==> config.mk <==
export PLATFORM = asap7
export DESIGN_NAME = tremolo_lfo
export DESIGN_NICKNAME = d
export VERILOG_FILES = /design/src/rtl/tremolo_lfo.sv
export SDC_FILE = /design/constraint.sdc
export NUM_CORES = 1
export LEC_CHECK = 0
export BUFFER_PORTS_ARGS = -buffer_cell BUFx3_ASAP7_75t_R
export CORE_ASPECT_RATIO = 0.6
export CORE_MARGIN = 1
export CORE_UTILIZATION = 45
export CORNER = BC
export DETAILED_ROUTE_END_ITERATION = 8
export GPL_TIMING_DRIVEN = 1
export PLACE_DENSITY = 0.63
export REMOVE_ABC_BUFFERS = 1
export SLEW_MARGIN = 20
export SYNTH_ARGS = -nofsm -noshare
export SYNTH_HDL_FRONTEND = slang
export SYNTH_SLANG_ARGS = --single-unit
==> constraint.sdc <==
# times in ps, capacitances in fF
create_clock -name CLK -period 2160 [get_ports CLK]
set_clock_uncertainty 10 [all_clocks]
set_input_delay 432 -clock CLK [delete_from_list [all_inputs] [get_ports CLK]]
set_output_delay 432 -clock CLK [all_outputs]
set_load 3 [all_outputs]
==> src/rtl/tremolo_lfo.sv <==
// Stereo tremolo: an internal LFO scales a left/right sample stream through a
// two-stage valid-qualified pipeline. LFO rate, depth and shape are runtime-programmable.
module tremolo_lfo #(
   parameter int unsigned DATA_W = 16,
   parameter int unsigned DIV_W  = 24
) (
   input  logic              CLK,
   input  logic              RST_N,
   input  logic              enable,
   input  logic [DIV_W-1:0]  rate_div,
   input  logic [7:0]        depth,
   input  logic [1:0]        shape,
   input  logic              in_valid,
   input  logic [DATA_W-1:0] in_left,
   input  logic [DATA_W-1:0] in_right,
   output logic              out_valid,
   output logic [DATA_W-1:0] out_left,
   output logic [DATA_W-1:0] out_right,
   output logic [7:0]        lfo_level
);

   localparam int unsigned ProdW = DATA_W + 10;

   // LFO state
   logic [DIV_W-1:0] cnt_q, cnt_d;
   logic [7:0]       phase_q, phase_d;

   // Stage 1
   logic              s1_valid_q, s1_valid_d;
   logic [DATA_W-1:0] s1_left_q, s1_left_d;
   logic [DATA_W-1:0] s1_right_q, s1_right_d;
   logic [8:0]        s1_gain_q, s1_gain_d;

   // Stage 2
   logic              out_valid_q, out_valid_d;
   logic [DATA_W-1:0] out_left_q, out_left_d;
   logic [DATA_W-1:0] out_right_q, out_right_d;

   logic [7:0]        lfo_l;
   logic [7:0]        inv_l;
   logic [15:0]       mod_prod;
   logic [8:0]        gain;
   logic signed [ProdW-1:0] prod_l;
   logic signed [ProdW-1:0] prod_r;

   // Divider: a count at or above rate_div ticks immediately, so shrinking
   // rate_div mid-period ticks on the next cycle.
   always_comb begin
      cnt_d   = cnt_q;
      phase_d = phase_q;
      if (!enable) begin
         cnt_d   = '0;
         phase_d = '0;
      end else if (cnt_q >= rate_div) begin
         cnt_d   = '0;
         phase_d = phase_q + 8'd1;
      end else begin
         cnt_d = cnt_q + DIV_W'(1);
      end
   end

   // For phase >= 128, 255 - phase equals ~phase with the MSB clear.
   always_comb begin
      lfo_l = '0;
      unique case (shape)
         2'b01:        lfo_l = phase_q[7] ? 8'd0 : 8'd255;
         2'b10:        lfo_l = ~phase_q;
         2'b00, 2'b11: lfo_l = phase_q[7] ? {~phase_q[6:0], 1'b0} : {phase_q[6:0], 1'b0};
         default:      lfo_l = '0;
      endcase
   end

   assign lfo_level = lfo_l;

   always_comb begin
      inv_l    = 8'd255 - lfo_l;
      mod_prod = {8'd0, depth} * {8'd0, inv_l};
      if (enable) begin
         gain = 9'd256 - 9'(mod_prod >> 8);
      end else begin
         gain = 9'd256;
      end
   end

   always_comb begin
      s1_valid_d = in_valid;
      s1_left_d  = s1_left_q;
      s1_right_d = s1_right_q;
      s1_gain_d  = s1_gain_q;
      if (in_valid) begin
         s1_left_d  = in_left;
         s1_right_d = in_right;
         s1_gain_d  = gain;
      end
   end

   // Gain is zero-extended, so it stays positive in the signed product;
   // the arithmetic shift floors toward minus infinity.
   always_comb begin
      prod_l = $signed({{10{s1_left_q[DATA_W-1]}}, s1_left_q})
             * $signed({{(DATA_W + 1){1'b0}}, s1_gain_q});
      prod_r = $signed({{10{s1_right_q[DATA_W-1]}}, s1_right_q})
             * $signed({{(DATA_W + 1){1'b0}}, s1_gain_q});
      out_valid_d = s1_valid_q;
      out_left_d  = out_left_q;
      out_right_d = out_right_q;
      if (s1_valid_q) begin
         out_left_d  = DATA_W'(prod_l >>> 8);
         out_right_d = DATA_W'(prod_r >>> 8);
      end
   end

   always_ff @(posedge CLK or negedge RST_N) begin
      if (!RST_N) begin
         cnt_q       <= '0;
         phase_q     <= '0;
         s1_valid_q  <= 1'b0;
         s1_left_q   <= '0;
         s1_right_q  <= '0;
         s1_gain_q   <= '0;
         out_valid_q <= 1'b0;
         out_left_q  <= '0;
         out_right_q <= '0;
      end else begin
         cnt_q       <= cnt_d;
         phase_q     <= phase_d;
         s1_valid_q  <= s1_valid_d;
         s1_left_q   <= s1_left_d;
         s1_right_q  <= s1_right_d;
         s1_gain_q   <= s1_gain_d;
         out_valid_q <= out_valid_d;
         out_left_q  <= out_left_d;
         out_right_q <= out_right_d;
      end
   end

   assign out_valid = out_valid_q;
   assign out_left  = out_left_q;
   assign out_right = out_right_q;

endmodule

# ---- After elaboration in Yosys (flattened, before gate mapping)
# Cells that the tools add are included.
dict set report word_totals {
  ff_bits 107
  romBits 0
  ramBits 0
  out_inout_bits 41
  mem_count 0
  latch_bits 0
}
dict set report classes {
  div 0
  n_addsub 4
  n_mux 8
  n_bitwise 2
  multipliers 3
  reduce_logical 2
  shifts 0
  eq_ne 4
  order_cmp 1
}
# operator count
set op_table {}
lappend op_table {{16-bit by 10-bit multiplier with 24-bit output} 2}
lappend op_table {{24-bit 2-to-1 mux} 2}
lappend op_table {{8-bit 2-to-1 mux} 4}
lappend op_table {{24-bit by 1-bit adder with 24-bit output, second input constant} 1}
lappend op_table {{24-bit greater-or-equal comparator} 1}
lappend op_table {{8-bit one-hot mux with 3 select lines} 1}
lappend op_table {{8-bit by 8-bit multiplier with 16-bit output} 1}
lappend op_table {{9-bit 2-to-1 mux} 1}
lappend op_table {{9-bit by 8-bit subtractor with 9-bit output, first input constant} 1}
lappend op_table {{8-bit by 1-bit adder with 8-bit output, second input constant} 1}
lappend op_table {{8-bit inverter} 1}
lappend op_table {{8-bit subtractor, first input constant} 1}
lappend op_table {{7-bit inverter} 1}
lappend op_table {{2-bit == test, second input constant} 2}
lappend op_table {{2-bit by 1-bit == test with 1-bit output, second input constant} 1}
lappend op_table {{2-bit zero test} 1}
lappend op_table {{2-bit by 1-bit inequality test with 1-bit output, second input constant} 1}
lappend op_table {{2-bit OR reduction} 1}

# ---- Longest topological paths before layout
# Gate-level depths: netlist of run 1.
dict set report depth {
  ltp_word 7
  depth_mapped 30
}

# ---- Worst setup path after synthesis of run 1
# OpenSTA, ideal clock, no wires.
dict set report synth_path {
  path_kind {input-to-reg}
  startpoint {input shape[0]}
  endpoint {register s1_gain_q[6]}
  setup_ps 15.6
  slack_ps 1138.0
  t_arrival_ps 996.4
  path_stages 25
  required_ps 2134.4
  n_path_buf 3
  cell_sequence {BUFx2 > XNOR2x2 > AND3x1 > AO221x1 > BUFx2 > NAND2x1 > FAx1 > FAx1 > INVx1 > FAx1 > INVx1 > FAx1 > NAND2x1 > OA211x2 > AND2x2 > INVx1 > OAI21x1 > NOR2x1 > AO21x1 > AO221x1 > OA211x2 > BUFx2 > XNOR2x2 > XNOR2x2 > OAI22x1}
}
dict set report synth_between {
  elab_chain_cells 7
}
# element line
set synth_lines {}
lappend synth_lines {{start: declaration} 12} ;# input logic [1:0] shape,
lappend synth_lines {{2-bit == test / 2-bit zero test (equally long branches)} 65} ;# unique case (shape)
lappend synth_lines {{2-bit OR reduction} 65}
lappend synth_lines {{8-bit one-hot mux with 3 select lines *} 65}
lappend synth_lines {{8-bit subtractor *} 76} ;# inv_l = 8'd255 - lfo_l;
lappend synth_lines {{8-bit by 8-bit multiplier with 16-bit output *} 77} ;# mod_prod = {8'd0, depth} * {8'd0, inv_l};
lappend synth_lines {{9-bit by 8-bit subtractor with 9-bit output *} 79} ;# gain = 9'd256 - 9'(mod_prod >> 8);
lappend synth_lines {{9-bit 2-to-1 mux *} 78} ;# if (enable) begin
lappend synth_lines {{end signal: assignment} 130} ;# s1_gain_q <= s1_gain_d;
lappend synth_lines {{end: declaration} 32} ;# logic [8:0] s1_gain_q, s1_gain_d;
# Every way passes the cells marked *; elsewhere a longest branch is shown, timed or not.
# A chain may end at the register's enable or synchronous reset.

# ---- Worst setup path after layout of run 1
dict set report layout_path {
  startpoint {input shape[1]}
  endpoint {register s1_gain_q[8]}
}
# Same word-level chain as after synthesis.

==> results of run 1 <==
area by class of cell:
type                    count  area [um2]
fillers                  2841         284
multi-input cells        1432         178
flip-flops and latches    107        40.6
inverters                 469        20.5
repair buffers            121        10.6
well taps                 168        4.90
tie cells                 107        4.68
clock inverters             7        2.07
clock buffers               9        1.57
worst max-delay path: cells and delay by family:
kind	cells	cell delay, ps
AND/OR/NAND/NOR	5	113
buffers and inverters	3	46
AO/OA/AOI/OAI	4	96
XOR/XNOR	3	117
adder cells (fa/ha/maj)	4	273
registers in the layout, indices dropped and copies added (netlist names):
signal	flops
out_left	16
s1_right_q	16
s1_left_q	16
phase_q	8
out_valid	1
out_right	16
cnt_q	24
out_valid_d	1
s1_gain_q	9
per-layer routing:
layer	GRT usage	wire length (um)
M5	0.0119	74
M3	0.183	2350
M7	0	0
M4	0.0234	487
M6	0	0
M2	0.246	2040
cell usage after synthesis, types with 42 or more instances:
| master | n | area [um2] |
|---|---|---|
| INVx1 | 468 | 20.5 |
| NOR2x1 | 308 | 26.9 |
| FAx1 | 243 | 49.6 |
| XNOR2x2 | 140 | 22.5 |
| BUFx2 | 113 | 8.24 |
| DFFASRHQNx1 | 107 | 40.6 |
| AND2x2 | 101 | 8.84 |
| AO21x1 | 93 | 8.14 |
| NAND2x1 | 77 | 6.74 |
| OR2x2 | 77 | 6.74 |
| MAJx2 | 51 | 6.69 |
| AND3x1 | 48 | 4.20 |
| XOR2x2 | 46 | 7.38 |
| OR3x1 | 42 | 3.67 |
worst max path at each step:
stage	startpoint	end	slack, ps	depth (start not counted)
after floorplan	shape[0]	s1_gain_q[8]$_DFFE_PN0P_	1124	20
after global placement	shape[1]	s1_gain_q[8]$_DFFE_PN0P_	1060	21
after detailed placement	shape[1]	s1_gain_q[8]$_DFFE_PN0P_	1049	21
after CTS	shape[1]	s1_gain_q[8]$_DFFE_PN0P_	1102	19
after global routing	shape[1]	s1_gain_q[8]$_DFFE_PN0P_	1074	21
final	shape[1]	s1_gain_q[8]$_DFFE_PN0P_	1095	19
kinds of logic after synthesis:
kind of cell / synth area share
adder cells (fa/ha/maj): 0.227
AO/OA/AOI/OAI: 0.118
other: 0.000177
XOR/XNOR: 0.121
buffers and inverters: 0.117
flip-flops: 0.164
AND/OR/NAND/NOR: 0.253
stage by stage:
stage / instances / utilization / cell area [um2] / setup slack (ps)
after global routing: 2420 / 0.481 / 263 / 1074
after global placement: 2404 / 0.474 / 259 / 1060
final: 2420 / 0.481 / 263 / 1095
after CTS: 2420 / 0.481 / 263 / 1102
after detailed placement: 2404 / 0.474 / 259 / 1049
after floorplan: 2115 / - / 244 / 1124
==> flow_summary.json, run 1 <==
{
  "fp.dieArea_um2": 651,
  "cts.hold.buffers_added": 0,
  "grt_start_max_net_pins": 66,
  "yosys_register_bits": 107,
  "reg2reg_setup_slack_ps": 1343,
  "worstHoldStart": "out_left[10]$_DFFE_PN0P_",
  "cts_repair_resize_count": 0,
  "core.rowCount": 67,
  "timing.critical_path.fanout_max": 14,
  "netlist_instances": 2124,
  "synth-async-reset-ratio": 1.00,
  "grtUsageTotal": 0.0950,
  "number_of_nets_with_antenna_violations_after_routing": 0,
  "fin_setup_tns_ps": 0,
  "worst-r2r-cell-count": 28,
  "drt_first_iter_violations": 468,
  "final_cell_mix": "INVx1 (468), NOR2x1 (308), FAx1 (243)",
  "syn_area_per_cell_um2": 0.117,
  "cp_capture_type": "flip-flop",
  "max-clock-path-buffers": 2,
  "first_pass_iters": 4,
  "dominantRegCellSynth": "DFFASRHQNx1",
  "outcome": "completed",
  "via_to_cell_ratio": 7.06,
  "totalWireLength_um": 4950,
  "place.detailed.hpwl_um": 3880,
  "synth_seq_area_share": 0.164,
  "chipWidth_um": 32.3,
  "rr_endpoint": "out_left[15]$_DFFE_PN0P_",
  "yosys.cell_types.count": 44,
  "die_height_um": 20.2,
  "mostFrequentLayoutCell": "INVx1",
  "regToRegStartpoint": "s1_gain_q[5]$_DFFE_PN0P_",
  "globalplace.congestion": 0.595,
  "ys.warnings.count": 1,
  "num_io_pins": 111,
  "worst_path_max_delay_cell": "FAx1",
  "maxCapViolations": 0,
  "first_global_vias": 16400,
  "timing.slew.headroom": 0.262,
  "worst_ep_arrival_time_ps": 1087,
  "fmax_mhz": 939,
  "critical_path.cell_chain": "BUFx3, XNOR2x2, AND3x1, AO221x1, NAND2x1, FAx1, FAx1, INVx1, FAx1, INVx1, FAx1, XOR2x2, NAND2x1, AO21x1, AOI21x1, XNOR2x2, OR4x1, OR4x1, AOI22x1",
  "vias": 17100,
  "number_of_diodes": 0,
  "core_area_um2": 547,
  "final_nets": 2560,
  "detail_route.drc_violations": 0,
  "post_cts_setup_buffer_count": 0,
  "fin_hold_ws_ps": 36.7,
  "hold_class": "reg2reg",
  "grt_setup_unrepaired": "false",
  "io_buffer_count": 110,
  "drt-wirelength-per-cell_um": 2.04,
  "total_congestion_overflow": 0,
  "timing.critical_path.mode_cell": "FAx1",
  "start_util": 0.453,
  "netlist_area_um2": 248,
  "layout-area-overhead-vs-synth_pct": 6.17,
  "timing_max_transition_violations_final": 0,
  "cts_max_level": 3,
  "critical-path-max-stage-delay_ps": 159,
  "clk_pin_slew_worst_paths_ps": 20,
  "cts.sinks": 107,
  "post_route_cells_drive_above_1_share": 0.285,
  "layout_min_cycle_time_ps": 1065,
  "cts_root_buffer": "BUFx8",
  "tritoncts": "done",
  "worstHoldEndpoint": "out_left[10]$_DFFE_PN0P_",
  "clk-insertion-delay-late_ps": 49,
  "grt_pass1_wl_um": 8180,
  "cp_data_required_time_ps": 2182,
  "number_of_endpoints_failing_setup_at_the_final_stage": 0,
  "crit_type": "in2reg",
  "numCtsBuffers": 9,
  "report.final.hold_viol_count": 0,
  "timing.critical_path.from_type": "primary input",
  "holdPathStages": 2,
  "final_min_period_over_clock_period": 0.493,
  "timing_worst_slew_pin_value_ps": 236
}
Power of run 1 is not shown: default switching activity piles up to over one toggle a cycle in this logic, so the estimate is an artifact.
==> run 2, diff against run 1 <==
- clock period: 2160 -> 1050 ps (I/O delays scaled with it)
==> flow_summary.json, run 2 (synthesized netlist as in run 1, its figures left out) <==
{
  "outcome": "completed",
  "final_nets": 2560,
  "layout_min_cycle_time_ps": 843,
  "timing_max_transition_violations_final": 0,
  "layout-area-overhead-vs-synth_pct": 6.13,
  "maxCapViolations": 0,
  "vias": 16900,
  "largest-register": "cnt_q",
  "report.final.hold_viol_count": 0,
  "timing.slew.headroom": 0.238,
  "clk-insertion-delay-late_ps": 49,
  "total_congestion_overflow": 0,
  "start_util": 0.453,
  "cts_root_buffer": "BUFx8",
  "post_route_cells_drive_above_1_share": 0.285,
  "largest_register_ffs": 24,
  "grt_start_max_net_pins": 67,
  "grt_setup_unrepaired": "false",
  "fin_setup_tns_ps": 0,
  "timing.critical_path.from_type": "primary input",
  "number_of_diodes": 0,
  "chipWidth_um": 32.3,
  "clk_pin_slew_worst_paths_ps": 20,
  "mostFrequentLayoutCell": "INVx1",
  "post_cts_setup_buffer_count": 0,
  "timing_worst_slew_pin_value_ps": 244,
  "worst_ep_arrival_time_ps": 865,
  "cp_capture_type": "flip-flop",
  "cp_data_required_time_ps": 1072,
  "core_area_um2": 547,
  "first_global_vias": 16300,
  "max-clock-path-buffers": 2,
  "cts.sinks": 107,
  "numCtsBuffers": 9,
  "grt_pass1_wl_um": 8180,
  "totalWireLength_um": 4940,
  "first_pass_iters": 4,
  "cts.hold.buffers_added": 0,
  "timing.critical_path.fanout_max": 14,
  "detail_route.drc_violations": 0,
  "drt_first_iter_violations": 340,
  "fmax_mhz": 1190,
  "via_to_cell_ratio": 6.97,
  "crit_type": "in2reg",
  "number_of_endpoints_failing_setup_at_the_final_stage": 0,
  "tritoncts": "done",
  "final_cell_mix": "INVx1 (468), NOR2x1 (308), FAx1 (243)",
  "globalplace.congestion": 0.583,
  "grtUsageTotal": 0.0954,
  "cts_repair_resize_count": 0,
  "register_area_um2": 40.6,
  "cts_max_level": 3,
  "io_buffer_count": 110,
  "fillerInstances": 2846,
  "multi_input_area_um2": 178,
  "place.detailed.hpwl_um": 3880,
  "drt-wirelength-per-cell_um": 2.04,
  "hold_class": "reg2reg",
  "num_io_pins": 111,
  "fp.dieArea_um2": 651,
  "core.rowCount": 67,
  "die_height_um": 20.2,
  "final_min_period_over_clock_period": 0.803,
  "number_of_nets_with_antenna_violations_after_routing": 0
}
-- run 2: changes by cell type in the layout (fill, tap and decap cells not counted) --
cell	previous run	this run
INVx5	1	2
CKINVDCx6p67	3	5
INVx11	1	0
CKINVDCx10	1	0
CKINVDCx11	1	0
-- run 2: area by class of cell --
cell class | count | share of cell area
Clock buffer | 9 | 0.00599
Tie cell | 107 | 0.0178
Sequential cell | 107 | 0.154
Multi-Input combinational cell | 1432 | 0.677
Timing Repair Buffer | 121 | 0.0403
Clock inverter | 7 | 0.00743
Tap cell | 168 | 0.0186
Inverter | 469 | 0.0781
-- run 2: worst max-delay path, stage by stage --
cell and delay (ps):
BUFx3 18, XNOR2x2 33, AND3x1 15, AO221x1 51, NAND2x1 24, FAx1 53, FAx1 27, INVx1 16
FAx1 34, INVx1 13, FAx1 161, XOR2x2 57, NAND2x1 7, AO21x1 20, AOI21x1 14, XNOR2x2 26
OR4x1 36, OR4x1 30, AOI22x1 11
-- run 2: final timing paths --
| check | to | cells past startpoint | startpoint | slack [ps] |
|---|---|---|---|---|
| worst max-delay path | s1_gain_q[8]$_DFFE_PN0P_ | 19 | shape[1] | 207 |
| worst min-delay path | out_left[10]$_DFFE_PN0P_ | 2 | out_left[10]$_DFFE_PN0P_ | 37 |
| worst max register to register | out_left[15]$_DFFE_PN0P_ | 28 | s1_gain_q[5]$_DFFE_PN0P_ | 233 |
| worst min register to register | out_left[10]$_DFFE_PN0P_ | 2 | out_left[10]$_DFFE_PN0P_ | 37 |
| max in group asynchronous | cnt_q[20]$_DFF_PN0_ | 2 | RST_N | 731 |
| min in group asynchronous | out_valid$_DFF_PN0_ | 1 | RST_N | 171 |
-- run 2: metal layers --
| metal | track usage | share of wire | wire (um) |
|---|---|---|---|
| M4 | 0.0283 | 0.10 | 493 |
| M7 | 0 | 0 | 0 |
| M3 | 0.183 | 0.48 | 2360 |
| M5 | 0.0103 | 0.014 | 68 |
| M2 | 0.245 | 0.41 | 2020 |
| M6 | 0 | 0 | 0 |
-- run 2: through the flow --
| step | util | hold WS, ps | instance area [um2] | worst slack (ps) | std cells |
|---|---|---|---|---|---|
| after global routing | 0.481 | 38.4 | 263 | 184 | 2420 |
| final | 0.481 | 36.9 | 263 | 207 | 2420 |
| after global placement | 0.474 | 36.7 | 259 | 174 | 2404 |
| after detailed placement | 0.474 | 36.7 | 259 | 165 | 2404 |
| after floorplan | - | 35.7 | 244 | 236 | 2115 |
| after CTS | 0.481 | 36.9 | 263 | 215 | 2420 |
Power of run 2 is left out for the same reason.
